**src/rtl/l1_data_ldst_queue.sv**
```systemverilog
// -----------------------------------------------------------------------------
// l1_data_ldst_queue
//
// Purpose: buffers load/store requests from the execute stage in a small FIFO
// and issues them one at a time to the L1 data cache. Each request gets exactly
// one registered completion pulse back to the execute stage, unless a flush
// (iREMOVE) or reset removes it first. Misaligned heads never reach the cache.
// They are popped and completed with an alignment fault.
//
// Ports:
//   iCLOCK, inRESET      clock (rising edge), asynchronous active-low reset
//   iREMOVE              one-cycle flush of the queue and any pending response
//   iEXE_*  / oEXE_BUSY  request push side (accepted on iEXE_REQ && !oEXE_BUSY)
//   oEXE_VALID ...       one-cycle completion: fault bits, MMU flags, load data
//   oLDST_* / iLDST_BUSY request to the cache, head entry of the queue
//   iLDST_VALID ...      cache completion (page fault, flags, read word)
//
// Handshakes: a push happens on the clock edge where iEXE_REQ=1 and
// oEXE_BUSY=0. A cache request transfers on the edge where oLDST_REQ=1 and
// iLDST_BUSY=0, and the head entry is popped on that same edge. oLDST_REQ does
// not depend on iLDST_BUSY. The cache answers with a single iLDST_VALID cycle,
// and only one cache request is ever outstanding.
// -----------------------------------------------------------------------------
module l1_data_ldst_queue #(
  parameter int P_DEPTH = 4
) (
  input  logic        iCLOCK,
  input  logic        inRESET,
  input  logic        iREMOVE,
  input  logic        iEXE_REQ,
  output logic        oEXE_BUSY,
  input  logic [1:0]  iEXE_ORDER,
  input  logic        iEXE_RW,
  input  logic [65:0] iEXE_CTX,
  input  logic [31:0] iEXE_ADDR,
  input  logic [31:0] iEXE_DATA,
  output logic        oEXE_VALID,
  output logic        oEXE_PAGEFAULT,
  output logic        oEXE_ALIGN_FAULT,
  output logic [13:0] oEXE_MMU_FLAGS,
  output logic [31:0] oEXE_DATA,
  output logic        oLDST_REQ,
  input  logic        iLDST_BUSY,
  output logic [1:0]  oLDST_ORDER,
  output logic [3:0]  oLDST_MASK,
  output logic        oLDST_RW,
  output logic [65:0] oLDST_CTX,
  output logic [31:0] oLDST_ADDR,
  output logic [31:0] oLDST_DATA,
  input  logic        iLDST_VALID,
  input  logic        iLDST_PAGEFAULT,
  input  logic [13:0] iLDST_MMU_FLAGS,
  input  logic [31:0] iLDST_DATA
);

  localparam int PW = (P_DEPTH > 1) ? $clog2(P_DEPTH) : 1;
  localparam int CW = PW + 1;
  localparam logic [CW-1:0] FULL_COUNT = CW'(P_DEPTH);

  typedef enum logic [1:0] {
    ST_IDLE  = 2'd0,
    ST_ISSUE = 2'd1,
    ST_WAIT  = 2'd2
  } state_t;

  typedef struct packed {
    logic [1:0]  order;
    logic        rw;
    logic [65:0] ctx;
    logic [31:0] addr;
    logic [31:0] data;
  } entry_t;

  state_t        state, state_nx;
  entry_t        q_mem [P_DEPTH];
  entry_t        head;
  logic [PW-1:0] wr_ptr, rd_ptr;
  logic [CW-1:0] count;

  logic          push, pop, ldst_req, align_fault_nx, cpl_fire;
  logic          head_misaligned;
  logic [3:0]    head_mask;
  logic [31:0]   head_wdata;
  logic [31:0]   load_data;

  // Attributes of the entry currently outstanding at the cache; the response
  // word is sliced with these after the entry has already left the queue.
  logic [1:0]    iss_order;
  logic [1:0]    iss_lo;
  logic          iss_rw;
  // Set when a flush hits while a cache response is still owed, so that
  // response is swallowed instead of completing a flushed request.
  logic          discard;

  assign head      = q_mem[rd_ptr];
  assign oEXE_BUSY = (count == FULL_COUNT);
  // A flush in the push cycle drops the push as well.
  assign push      = iEXE_REQ && !oEXE_BUSY && !iREMOVE;

  assign head_misaligned = ((head.order == 2'd1) && head.addr[0]) ||
                           (head.order[1] && (head.addr[1:0] != 2'b00));

  always_comb begin
    case (head.order)
      2'd0:    head_mask = 4'b0001 << head.addr[1:0];
      2'd1:    head_mask = head.addr[1] ? 4'b1100 : 4'b0011;
      default: head_mask = 4'b1111;
    endcase
  end

  always_comb begin
    case (head.order)
      2'd0:    head_wdata = {4{head.data[7:0]}};
      2'd1:    head_wdata = {2{head.data[15:0]}};
      default: head_wdata = head.data;
    endcase
  end

  // ---------------------------------------------------------------------------
  // Issue FSM: next state and per-cycle controls
  // ---------------------------------------------------------------------------
  always_comb begin
    state_nx       = state;
    pop            = 1'b0;
    ldst_req       = 1'b0;
    align_fault_nx = 1'b0;
    case (state)
      ST_IDLE: begin
        if ((count != '0) && !iREMOVE) state_nx = ST_ISSUE;
      end
      ST_ISSUE: begin
        if (iREMOVE) begin
          state_nx = ST_IDLE;
        end else if (head_misaligned) begin
          pop            = 1'b1;
          align_fault_nx = 1'b1;
          state_nx       = ST_IDLE;
        end else begin
          ldst_req = 1'b1;
          if (!iLDST_BUSY) begin
            pop      = 1'b1;
            state_nx = ST_WAIT;
          end
        end
      end
      ST_WAIT: begin
        if (iLDST_VALID) state_nx = ST_IDLE;
      end
      default: state_nx = ST_IDLE;
    endcase
  end

  assign cpl_fire = (state == ST_WAIT) && iLDST_VALID && !discard && !iREMOVE;

  always_ff @(posedge iCLOCK or negedge inRESET) begin
    if (!inRESET) state <= ST_IDLE;
    else          state <= state_nx;
  end

  // ---------------------------------------------------------------------------
  // Queue storage and pointers
  // ---------------------------------------------------------------------------
  always_ff @(posedge iCLOCK) begin
    if (push) q_mem[wr_ptr] <= '{order: iEXE_ORDER, rw: iEXE_RW, ctx: iEXE_CTX,
                                 addr: iEXE_ADDR, data: iEXE_DATA};
  end

  // Pointers wrap naturally because P_DEPTH is a power of two.
  always_ff @(posedge iCLOCK or negedge inRESET) begin
    if (!inRESET) begin
      wr_ptr <= '0;
      rd_ptr <= '0;
      count  <= '0;
    end else if (iREMOVE) begin
      wr_ptr <= '0;
      rd_ptr <= '0;
      count  <= '0;
    end else begin
      if (push) wr_ptr <= wr_ptr + 1'b1;
      if (pop)  rd_ptr <= rd_ptr + 1'b1;
      count <= count + CW'(push) - CW'(pop);
    end
  end

  // ---------------------------------------------------------------------------
  // Outstanding-request bookkeeping
  // ---------------------------------------------------------------------------
  always_ff @(posedge iCLOCK or negedge inRESET) begin
    if (!inRESET) begin
      iss_order <= 2'd0;
      iss_lo    <= 2'd0;
      iss_rw    <= 1'b0;
      discard   <= 1'b0;
    end else begin
      if (ldst_req && !iLDST_BUSY) begin
        iss_order <= head.order;
        iss_lo    <= head.addr[1:0];
        iss_rw    <= head.rw;
      end
      if (state == ST_WAIT) discard <= iLDST_VALID ? 1'b0 : (discard | iREMOVE);
      else                  discard <= 1'b0;
    end
  end

  always_comb begin
    load_data = 32'h0;
    if (iss_rw) begin
      case (iss_order)
        2'd0: begin
          case (iss_lo)
            2'd0:    load_data = {24'h0, iLDST_DATA[7:0]};
            2'd1:    load_data = {24'h0, iLDST_DATA[15:8]};
            2'd2:    load_data = {24'h0, iLDST_DATA[23:16]};
            default: load_data = {24'h0, iLDST_DATA[31:24]};
          endcase
        end
        2'd1:    load_data = iss_lo[1] ? {16'h0, iLDST_DATA[31:16]} : {16'h0, iLDST_DATA[15:0]};
        default: load_data = iLDST_DATA;
      endcase
    end
  end

  // ---------------------------------------------------------------------------
  // Registered completion towards the execute stage
  // ---------------------------------------------------------------------------
  always_ff @(posedge iCLOCK or negedge inRESET) begin
    if (!inRESET) begin
      oEXE_VALID       <= 1'b0;
      oEXE_PAGEFAULT   <= 1'b0;
      oEXE_ALIGN_FAULT <= 1'b0;
      oEXE_MMU_FLAGS   <= 14'h0;
      oEXE_DATA        <= 32'h0;
    end else begin
      oEXE_VALID       <= cpl_fire | align_fault_nx;
      oEXE_PAGEFAULT   <= cpl_fire & iLDST_PAGEFAULT;
      oEXE_ALIGN_FAULT <= align_fault_nx;
      oEXE_MMU_FLAGS   <= cpl_fire ? iLDST_MMU_FLAGS : 14'h0;
      oEXE_DATA        <= cpl_fire ? load_data : 32'h0;
    end
  end

  // Cache-side fields are zero unless a request is presented, which also
  // keeps them zero while reset holds the queue empty.
  always_comb begin
    oLDST_REQ   = ldst_req;
    oLDST_ORDER = 2'd0;
    oLDST_MASK  = 4'h0;
    oLDST_RW    = 1'b0;
    oLDST_CTX   = 66'h0;
    oLDST_ADDR  = 32'h0;
    oLDST_DATA  = 32'h0;
    if (ldst_req) begin
      oLDST_ORDER = head.order;
      oLDST_MASK  = head_mask;
      oLDST_RW    = head.rw;
      oLDST_CTX   = head.ctx;
      oLDST_ADDR  = head.addr;
      oLDST_DATA  = head_wdata;
    end
  end

endmodule
```
**config.mk**
```make
export PLATFORM = asap7
export DESIGN_NAME = l1_data_ldst_queue
export DESIGN_NICKNAME = d
export VERILOG_FILES = /design/src/rtl/l1_data_ldst_queue.sv
export SDC_FILE = /design/constraint.sdc
export NUM_CORES = 1
export LEC_CHECK = 0
export BUFFER_PORTS_ARGS = -buffer_cell BUFx4_ASAP7_75t_R
export CORE_MARGIN = 1
export CORE_UTILIZATION = 47
export CORNER = TC
export CTS_BUF_LIST = BUFx2_ASAP7_75t_R BUFx4_ASAP7_75t_R BUFx8_ASAP7_75t_R
export DETAILED_ROUTE_END_ITERATION = 8
export PLACE_DENSITY_LB_ADDON = 0.1
export SETUP_SLACK_MARGIN = 15.0
export SYNTH_ARGS = -nofsm -noshare
export SYNTH_HDL_FRONTEND = slang
export SYNTH_SLANG_ARGS = --single-unit
```
**constraint.sdc**
```tcl
# times in ps, capacitances in fF
create_clock -name iCLOCK -period 598 [get_ports iCLOCK]
set_input_delay 59.8 -clock iCLOCK [delete_from_list [all_inputs] [get_ports iCLOCK]]
set_output_delay 59.8 -clock iCLOCK [all_outputs]
set_load 5 [all_outputs]
```
==> Flow_metrics.wiki, run 1 <==
{| class="wikitable"
! Metric !! Value
|-
| Pwr/cell area || 11,500 mW/mm^2
|-
| Peak supply drop || 3.22 mV
|-
| Fraction of layout instances using a drive strength above 1 || 36.8%
|-
| Tot GR Track Use || 10.9%
|-
| Sum of net half-perimeters after detailed placement || 5750 um
|-
| Clock-pin transition on the worst setup and hold timing paths || 16 ps
|-
| Effective utilization at floorplan || 47.5%
|-
| Failing checks || slew limit, setup timing
|-
| Total congestion overflow after global routing || 0
|-
| Post-synth ARST share || 10.7%
|-
| Total CTS buffers || 75
|-
| Most repeated cell in the gate-level netlist after synthesis || DFFHQNx1
|-
| Ratio of routed vias to standard cells || 7.15
|-
| Category of the most critical setup path || flip-flop to output pin
|-
| Antenna viol nets, final || 0
|-
| Slowest cell on crit path || BUFx4f
|-
| Final Instance Count excl. Fillers || 3,935
|-
| Sum of negative setup slack || -95.7 ps
|-
| Pin count of the biggest net entering global routing || 162
|-
| Avg WL per Cell || 2.27 um
|-
| First-pass DRT Iterations || 4
|-
| Count of port buffers added during placement || 373
|-
| Max_slew headroom || -14.7%
|-
| Relative area change from synthesis to final layout || 16.8%
|-
| Setup-failing EPs final || 10
|-
| Average instance area after synthesis || 0.127 um^2
|-
| Cell count after synthesis || 3,137
|-
| Minimum period implied by the final worst setup slack || 612 ps
|-
| Routed vias || 28,100
|-
| Iter 0 DRT Violations || 571
|-
| Warning count from the yosys run || 1
|-
| Global routing's busiest layer || M2
|-
| Number of distinct library cells after synthesis || 33
|-
| M4 track demand over resource || 2.64%
|-
| Cell row count || 107
|-
| Insertion delay of the later-clocked pin in the worst-skew pair || 89 ps
|-
| Vias in the first global route || 26,200
|-
| Pre-CTS WS || 60.9 ps
|-
| Root buffer cell || BUFx8
|-
| Die Width || 31.1 um
|-
| Maximum clock rate || 1.64 GHz
|-
| Synthesis-stage register bit count || 596
|-
| Global placement routability congestion || 0.565
|-
| RSZ-0062 raised after global routing || no
|-
| CP cell instances || BUFx3 > BUFx10 > BUFx4f > NAND2x1 > OA211x2 > OA21x2 > BUFx4
|-
| H-tree depth || 3
|-
| Area enclosed by the die boundary || 968 um^2
|-
| Global-route track usage on M2 || 25.9%
|-
| Status || finished with violations
|-
| Placeable core region || 839 um^2
|-
| Main flop type after synthesis || DFFHQNx1
|-
| M3 GRT Util || 21.7%
|-
| Number of max-slew violations in the final report || 69
|-
| Total clock sinks || 596
|-
| Post-detailed-routing wire length || 8940 um
|-
| Top post-synthesis cells by count || 532 x DFFHQNx1, 461 x AO21x1, 403 x NOR2x1, 390 x NAND2x1, 328 x INVx1
|-
| Sequential-to-total area share from yosys stat || 45.0%
|-
| Post-placement cell area || 434 um^2
|-
| Actual transition at the worst max-transition pin || 367 ps
|-
| Library cell with the largest summed area after synthesis || DFFHQNx1
|-
| Final standard cell area without fillers || 465 um^2
|-
| Proportion of netlist area held by the largest area contributor || 38.9%
|-
| Tcrit/Tclk final || 102%
|-
| Least setup slack across all paths after layout || -13.6 ps
|-
| Number of instances in the placed design || 3,634
|-
| Final count of hold timing violations || 0
|-
| Highest fanout seen on the critical path || 161
|-
| Data arrival time of the worst path || 552 ps
|-
| Die height || 31.1 um
|-
| Count of inserted antenna diode cells || 0
|-
| Clock tree buffer depth || 3
|-
| HP Class || primary input to flip-flop
|-
| Endpoint type of the worst setup path || output pin
|-
| I/O pin count || 374
|-
| First-pass GRT wire length || 13,800 um
|-
| Detailed-route DRC error count || 0
|-
| Largest cells by area after synthesis || DFFHQNx1 39%, AO21x1 10%, NOR2x1 8.8%
|-
| Static Leakage || 0.422 uW
|-
| Worst stage delay on the critical path || 87 ps
|-
| Post-Syn Area || 398 um^2
|-
| Max-cap check violation count || 0
|-
| Worst clock skew on the final layout || 5.58 ps
|-
| Data required time of the critical path || 538 ps
|-
| TritonCTS clock tree || done
|-
| Worst setup SP type || flip-flop
|-
| NumNets Final || 3,803
|}
[cell families after synthesis]
family	share of synthesized area [%]
adders and majority gates	0.0512
and+or+nand+nor	20.6
other	0.0110
buffers and inverters	8.26
AOI/OAI and AO/OA	25.8
DFF	45.0
xor gates and xnor gates	0.205
[flip-flops by register name, summed over array words and instances, names as in the netlist]
| signal | count |
|---|---|
| count | 3 |
| discard | 1 |
| iss_lo | 2 |
| iss_order | 2 |
| iss_rw | 1 |
| oEXE_ALIGN_FAULT | 1 |
| oEXE_DATA | 32 |
| oEXE_MMU_FLAGS | 14 |
| oEXE_PAGEFAULT | 1 |
| oEXE_VALID | 1 |
| q_mem | 532 |
| rd_ptr | 2 |
| state | 2 |
| wr_ptr | 2 |
[routing by layer]
metal,vias up,wire (um)
M6,0,0
M2,15300,3620
M7,-,0
M4,319,748
M1,11200,-
M5,0,356
M3,1409,4220
[repair_timing]
item                       in CTS  in global routing
resized for setup               2                  0
hold buffers                  167                  0
hold endpoints to repair      612                  0
pin swaps                       0                 10
setup endpoints to repair     131                  9
setup buffers                   3                  2
[worst max-delay path: cells and delay by family (launching register included)]
family | cells | cell delay, ps
DFF | 1 | 59
AOI/OAI and AO/OA | 2 | 66
and+or+nand+nor | 1 | 16
buffers and inverters | 4 | 197
[cell usage in the layout, fill, tap and decap left out, types with 6 or more instances in the layout]
cell type / count
OR3x1: 23
AO22x1: 8
BUFx8: 94
INVx2: 7
INVx1: 330
DFFHQNx1: 532
AND3x1: 28
NOR2x1: 403
BUFx3: 22
AND2x2: 78
BUFx4: 375
OA21x2: 264
NAND2x1: 390
BUFx2: 185
TIEHIx1: 64
DFFASRHQNx1: 64
OA22x2: 8
OR2x2: 7
BUFx6f: 12
OA211x2: 273
AO21x1: 461
BUFx10: 6
[report_power, final]
part           total (uW)  switching (uW)  internal [uW]
Clock                 992             421            571
Sequential           2510             409           2100
Combinational        1850             794           1060
[worst paths after layout]
| check | depth (start not counted) | slack, ps | startpoint | to |
|---|---|---|---|---|
| setup / recovery | 7 | -14 | rd_ptr[1]$_DFFE_PN0P_ | oLDST_ADDR[10] |
| min in group asynchronous | 2 | 12 | inRESET | oEXE_DATA[20]$_DFF_PN0_ |
| max in group asynchronous | 2 | 537 | inRESET | wr_ptr[1]$_DFFE_PN0P_ |
| hold reg to reg | 1 | 58 | discard$_DFF_PN0_ | discard$_DFF_PN0_ |
| setup reg to reg | 11 | 120 | rd_ptr[0]$_DFFE_PN0P_ | count[2]$_DFF_PN0_ |
| hold / removal | 3 | 8 | iLDST_VALID | discard$_DFF_PN0_ |
[metrics by stage]
step           total power (uW)  hold slack [ps]  util [%]
3_3_place_gp               4340             56.9      51.7
6_report                   5350             7.95      55.5
4_1_cts                    5370           0.0384      55.4
5_1_grt                    5530             1.07      55.5
2_1_floorplan              4100             38.6         -
3_5_place_dp               4370             57.6      51.7
[cell type report]
type / count / area [um^2]
inverter: 329 / 14.4
tie: 64 / 2.80
sequential: 596 / 179
fill: 4382 / 374
clock buffer: 114 / 18.0
timing repair buffer: 583 / 56.1
tap: 268 / 7.81
clock inverter: 14 / 0.875
multi-input combinational: 1967 / 186
(Power assumes the default switching activity.)
==> run 2, diff against run 1 <==
--- a/config.mk
+++ b/config.mk
@@ -7,12 +7,13 @@
 export LEC_CHECK = 0
 export BUFFER_PORTS_ARGS = -buffer_cell BUFx4_ASAP7_75t_R
 export CORE_MARGIN = 1
-export CORE_UTILIZATION = 47
+export CORE_UTILIZATION = 45
 export CORNER = TC
 export CTS_BUF_LIST = BUFx2_ASAP7_75t_R BUFx4_ASAP7_75t_R BUFx8_ASAP7_75t_R
 export DETAILED_ROUTE_END_ITERATION = 8
-export PLACE_DENSITY_LB_ADDON = 0.1
+export PLACE_DENSITY = 0.77
 export SETUP_SLACK_MARGIN = 15.0
+export SLEW_MARGIN = 20
 export SYNTH_ARGS = -nofsm -noshare
 export SYNTH_HDL_FRONTEND = slang
 export SYNTH_SLANG_ARGS = --single-unit
==> Flow_metrics.wiki, run 2 (synthesized netlist as in run 1, its figures left out) <==
{| class="wikitable"
! Metric !! Value
|-
| Setup-failing EPs final || 21
|-
| Effective utilization at floorplan || 45.6%
|-
| Least setup slack across all paths after layout || -53.5 ps
|-
| Antenna viol nets, final || 0
|-
| Peak supply drop || 3.21 mV
|-
| RSZ-0062 raised after global routing || yes
|-
| H-tree depth || 3
|-
| I/O pin count || 374
|-
| Max-cap check violation count || 0
|-
| Clock-pin transition on the worst setup and hold timing paths || 16 ps
|-
| Pre-CTS WS || 86.4 ps
|-
| Avg WL per Cell || 2.18 um
|-
| Data required time of the critical path || 538 ps
|-
| Highest fanout seen on the critical path || 149
|-
| Final Instance Count excl. Fillers || 3,968
|-
| Number of instances in the placed design || 3,654
|-
| Number of max-slew violations in the final report || 98
|-
| Top reg by flops || q_mem
|-
| Worst setup SP type || flip-flop
|-
| Tot GR Track Use || 10.1%
|-
| Tcrit/Tclk final || 109%
|-
| Category of the most critical setup path || flip-flop to output pin
|-
| Leading cell type in the layout, fill and taps excluded || DFFHQNx1
|-
| Minimum period implied by the final worst setup slack || 651 ps
|-
| Max FFs per register || 532
|-
| Placeable core region || 874 um^2
|-
| Registers with the most flip-flops || q_mem: 532 flops, oEXE_DATA: 32 flops, oEXE_MMU_FLAGS: 14 flops
|-
| Data arrival time of the worst path || 592 ps
|-
| Total congestion overflow after global routing || 0
|-
| Pin count of the biggest net entering global routing || 150
|-
| Post-detailed-routing wire length || 8650 um
|-
| Insertion delay of the later-clocked pin in the worst-skew pair || 91 ps
|-
| Ratio of routed vias to standard cells || 7.06
|-
| Count of inserted antenna diode cells || 0
|-
| Root buffer cell || BUFx8
|-
| Maximum clock rate || 1.54 GHz
|-
| Vias in the first global route || 25,100
|-
| Die height || 31.8 um
|-
| Detailed-route DRC error count || 0
|-
| Fin Hold WS || 8.27 ps
|-
| Endpoint type of the worst setup path || output pin
|-
| Relative area change from synthesis to final layout || 18.0%
|-
| TritonCTS clock tree || done
|-
| Total CTS buffers || 75
|-
| Count of port buffers added during placement || 373
|-
| Sum of net half-perimeters after detailed placement || 5740 um
|-
| Actual transition at the worst max-transition pin || 441 ps
|-
| First-pass GRT wire length || 13,300 um
|-
| Total clock sinks || 596
|-
| Failing checks || slew limit, setup timing
|-
| Final count of hold timing violations || 0
|-
| HP Class || primary input to flip-flop
|-
| Area enclosed by the die boundary || 0.00101 mm^2
|-
| Routed vias || 28,000
|-
| Most frequent cells in the layout || 532 x DFFHQNx1, 461 x AO21x1, 404 x NOR2x1
|-
| Fraction of layout instances using a drive strength above 1 || 37.2%
|-
| First-pass DRT Iterations || 4
|-
| Iter 0 DRT Violations || 635
|-
| Static Leakage || 0.430 uW
|-
| Clock tree buffer depth || 3
|-
| Status || finished with violations
|-
| Global placement routability congestion || 0.569
|-
| Max_slew headroom || -37.7%
|-
| Die Width || 31.8 um
|-
| Final Util || 53.8%
|-
| NumNets Final || 3,823
|-
| Worst clock skew on the final layout || 7.12 ps
|-
| Cell row count || 109
|-
| Pwr/cell area || 11,400 mW/mm^2
|}
## run 2: changes by cell type in the layout (fill, tap and decap cells not counted), sizes merged
cell and change:
INV +4, NOR2 +2, BUF +20, CKINVDC +2
## run 2: path summary, 6_finish.rpt
check,start,endpoint,slack [ps],cells past startpoint
min in group asynchronous,inRESET,oEXE_DATA[22]$_DFF_PN0_,10,2
setup / recovery,rd_ptr[1]$_DFFE_PN0P_,oLDST_CTX[39],-53,7
hold / removal,iLDST_DATA[7],oEXE_DATA[7]$_DFF_PN0_,8,2
setup reg to reg,rd_ptr[1]$_DFFE_PN0P_,count[2]$_DFF_PN0_,111,12
max in group asynchronous,inRESET,oEXE_VALID$_DFF_PN0_,540,2
hold reg to reg,discard$_DFF_PN0_,discard$_DFF_PN0_,59,1
## run 2: per-stage QoR
step | total power, uW | TNS [ps] | area (um^2)
6_report | 5380 | -821 | 470
5_1_grt | 5550 | 0 | 470
4_1_cts | 5370 | 0 | 467
3_5_place_dp | 4350 | 0 | 435
3_3_place_gp | 4330 | 0 | 435
2_1_floorplan | 4100 | 0 | 401
## run 2: report_power, final
| group | internal, uW | total, uW | switching [uW] |
|---|---|---|---|
| clock | 576 | 1010 | 437 |
| combinational | 1060 | 1860 | 794 |
| sequential | 2100 | 2500 | 406 |
| total | 3740 | 5380 | 1640 |
## run 2: metal layers
layer | global-route usage, % | share of wire, % | up-vias | routed length (um)
M7 | 0 | 0 | - | 0
M6 | 0 | 0 | 0 | 0
M5 | 2.77 | 3.9 | 2 | 338
M4 | 2.62 | 10 | 328 | 892
M3 | 19.8 | 47 | 1580 | 4050
M2 | 24.0 | 39 | 14900 | 3370
M1 | - | - | 11200 | -
## run 2: repair_timing
action                                  4_1_cts  5_1_grt
cloned                                        2        0
endpoints found under the hold margin       630        0
setup buffers                                 1        2
endpoints found under the setup margin      102       80
resized for setup                             1       12
hold buffers                                168        0
pin swaps                                     1        0
## run 2: layout make-up
class / instances / area, um^2
clock buffer: 116 / 18.1
clock inverter: 20 / 1.87
fill: 4273 / 404
inverter: 329 / 14.4
multi-input combinational: 1969 / 186
sequential: 596 / 179
tap: 273 / 7.96
tie: 64 / 2.80
timing repair buffer: 601 / 59.0
## run 2: critical path: stages, from the launching register on
cell	delay, ps
DFFASRHQNx1	60
BUFx10	42
BUFx6f	42
BUFx12f	42
NAND2x1	64
OA211x2	39
OA21x2	26
BUFx4	29
==> run 3, diff against run 2 <==
--- a/config.mk
+++ b/config.mk
@@ -12,6 +12,7 @@
 export CTS_BUF_LIST = BUFx2_ASAP7_75t_R BUFx4_ASAP7_75t_R BUFx8_ASAP7_75t_R
 export DETAILED_ROUTE_END_ITERATION = 8
 export PLACE_DENSITY = 0.77
+export RECOVER_POWER = 50
 export SETUP_SLACK_MARGIN = 15.0
 export SLEW_MARGIN = 20
 export SYNTH_ARGS = -nofsm -noshare
==> Flow_metrics.wiki, run 3 (synthesized netlist as in run 1, its figures left out) <==
{| class="wikitable"
! Metric !! Value
|-
| Status || finished with violations
|-
| Failing checks || capacitance limit, slew limit, setup timing
|-
| Registers with the most flip-flops || q_mem: 532 flops, oEXE_DATA: 32 flops, oEXE_MMU_FLAGS: 14 flops
|-
| RSZ-0062 raised after global routing || yes
|-
| Clock-pin transition on the worst setup and hold timing paths || 16 ps
|-
| NumNets Final || 3,823
|-
| Routed vias || 28,000
|-
| M4 routed wirelength || 911 um
|-
| Minimum period implied by the final worst setup slack || 674 ps
|-
| Fraction of layout instances using a drive strength above 1 || 37.2%
|-
| Max-cap check violation count || 1
|-
| Final Util || 53.5%
|-
| Setup-failing EPs final || 30
|-
| Final count of hold timing violations || 0
|-
| CP cell instances || BUFx10 > BUFx6f > BUFx12f > NAND2x1 > OA211x2 > OA21x2 > BUFx4
|-
| First-pass GRT wire length || 13,300 um
|-
| Ratio of routed vias to standard cells || 7.05
|-
| HP Class || primary input to flip-flop
|-
| Fillcell total || 4,291
|-
| Worst setup startpoint || rd_ptr[1]$_DFFE_PN0P_
|-
| Worst stage delay on the critical path || 69 ps
|-
| Global placement routability congestion || 0.569
|-
| Vias in the first global route || 25,100
|-
| Avg WL per Cell || 2.18 um
|-
| Actual transition at the worst max-transition pin || 488 ps
|-
| Placeable core region || 874 um^2
|-
| Highest fanout seen on the critical path || 149
|-
| Endpoint type of the worst setup path || output pin
|-
| Detailed-route DRC error count || 0
|-
| Sum of negative setup slack || -1330 ps
|-
| Die height || 31.8 um
|-
| Total congestion overflow after global routing || 0
|-
| Fin Hold WS || 8.37 ps
|-
| Iter 0 DRT Violations || 674
|-
| Insertion delay of the later-clocked pin in the worst-skew pair || 91 ps
|-
| Pwr/cell area || 11,500 mW/mm^2
|-
| First-pass DRT Iterations || 4
|-
| Effective utilization at floorplan || 45.6%
|-
| Static Leakage || 0.423 uW
|-
| Worst hold start || iLDST_DATA[7]
|-
| Clock tree buffer depth || 3
|-
| Relative area change from synthesis to final layout || 17.4%
|-
| Total power || 5370 uW
|-
| TritonCTS clock tree || done
|-
| Count of port buffers added during placement || 373
|-
| Category of the most critical setup path || flip-flop to output pin
|-
| Least setup slack across all paths after layout || -75.9 ps
|-
| Wire length on M3 || 4050 um
|-
| Peak supply drop || 3.21 mV
|-
| Worst clock skew on the final layout || 7.46 ps
|-
| Count of inserted antenna diode cells || 0
|-
| I/O pin count || 374
|-
| Tcrit/Tclk final || 113%
|-
| Critical register-to-register path startpoint || count[1]$_DFF_PN0_
|-
| Leading cell type in the layout, fill and taps excluded || DFFHQNx1
|-
| Sum of routed wire segments on M2 || 3350 um
|-
| Maximum clock rate || 1.48 GHz
|-
| Number of max-slew violations in the final report || 299
|-
| Pin count of the biggest net entering global routing || 150
|-
| Data arrival time of the worst path || 614 ps
|-
| Antenna viol nets, final || 0
|-
| Cell row count || 109
|-
| Final Instance Count excl. Fillers || 3,968
|-
| Die Width || 31.8 um
|-
| Post-detailed-routing wire length || 8660 um
|-
| Worst setup SP type || flip-flop
|-
| Max_slew headroom || -52.4%
|-
| Tot GR Track Use || 10.1%
|-
| Total CTS buffers || 75
|-
| Max FFs per register || 532
|-
| Area enclosed by the die boundary || 0.00101 mm^2
|-
| Slowest cell on crit path || NAND2x1
|-
| Number of instances in the placed design || 3,654
|-
| Most frequent cells in the layout || 532 x DFFHQNx1, 461 x AO21x1, 404 x NOR2x1
|-
| Root buffer cell || BUFx8
|-
| H-tree depth || 3
|-
| Top reg by flops || q_mem
|-
| Sum of net half-perimeters after detailed placement || 5740 um
|-
| Data required time of the critical path || 538 ps
|-
| Total clock sinks || 596
|}
-- run 3: cell types whose count changed in the layout (fill, tap and decap cells not counted) --
cell	previous run	this run
BUFx2	190	213
BUFx3	31	19
BUFx6f	18	12
BUFx24	4	0
BUFx4	374	373
-- run 3: final timing paths --
check,to,slack [ps],cells after the start
worst max-delay path,oLDST_CTX[39],-76,7
worst min-delay path,oEXE_DATA[7]$_DFF_PN0_,8,2
worst max register to register,q_mem[1][95]$_DFFE_PP_,24,8
worst min register to register,discard$_DFF_PN0_,59,1
max in group asynchronous,oEXE_VALID$_DFF_PN0_,492,2
min in group asynchronous,oEXE_DATA[22]$_DFF_PN0_,42,2
-- run 3: critical path: cells and delay by family (launching register included) --
family	cells	cell delay, ps
buffers and inverters	4	157
and+or+nand+nor	1	69
AOI/OAI and AO/OA	2	65
DFF	1	60
-- run 3: where the power goes --
group          internal, uW  switching (uW)
sequential             2100             406
combinational          1060             793
clock                   576             437
-- run 3: through the flow --
stage | setup slack (ps) | area, um^2
after floorplan | 155 | 401
after global placement | 88.2 | 435
after detailed placement | 86.4 | 435
after CTS | 17.1 | 467
after global routing | 8.20 | 468
final | -75.9 | 468
-- run 3: timing repair --
item / 4_1_cts / 5_1_grt
setup buffers: 1 / 2
setup endpoints to repair: 102 / 80
hold endpoints to repair: 630 / 0
resized for setup: 1 / 12
hold buffers: 168 / 0
pin swaps: 1 / 0
cloned: 2 / 0
-- run 3: final cells by class --
cell class / count / area [um^2] / share of cell area, %
Clock inverter: 20 / 1.87 / 0.399
Tap cell: 273 / 7.96 / 1.70
Clock buffer: 116 / 18.1 / 3.86
Sequential cell: 596 / 179 / 38.3
Multi-Input combinational cell: 1969 / 186 / 39.8
Timing Repair Buffer: 601 / 56.9 / 12.2
Tie cell: 64 / 2.80 / 0.598
Inverter: 329 / 14.4 / 3.09
-- run 3: metal layers --
metal,track usage (%),up-vias,part of all wire [%]
M7,0,-,0
M6,0,0,0
M5,2.77,2,3.9
M4,2.62,327,11
M3,19.8,1602,47
M2,24.0,14800,39
M1,-,11200,-
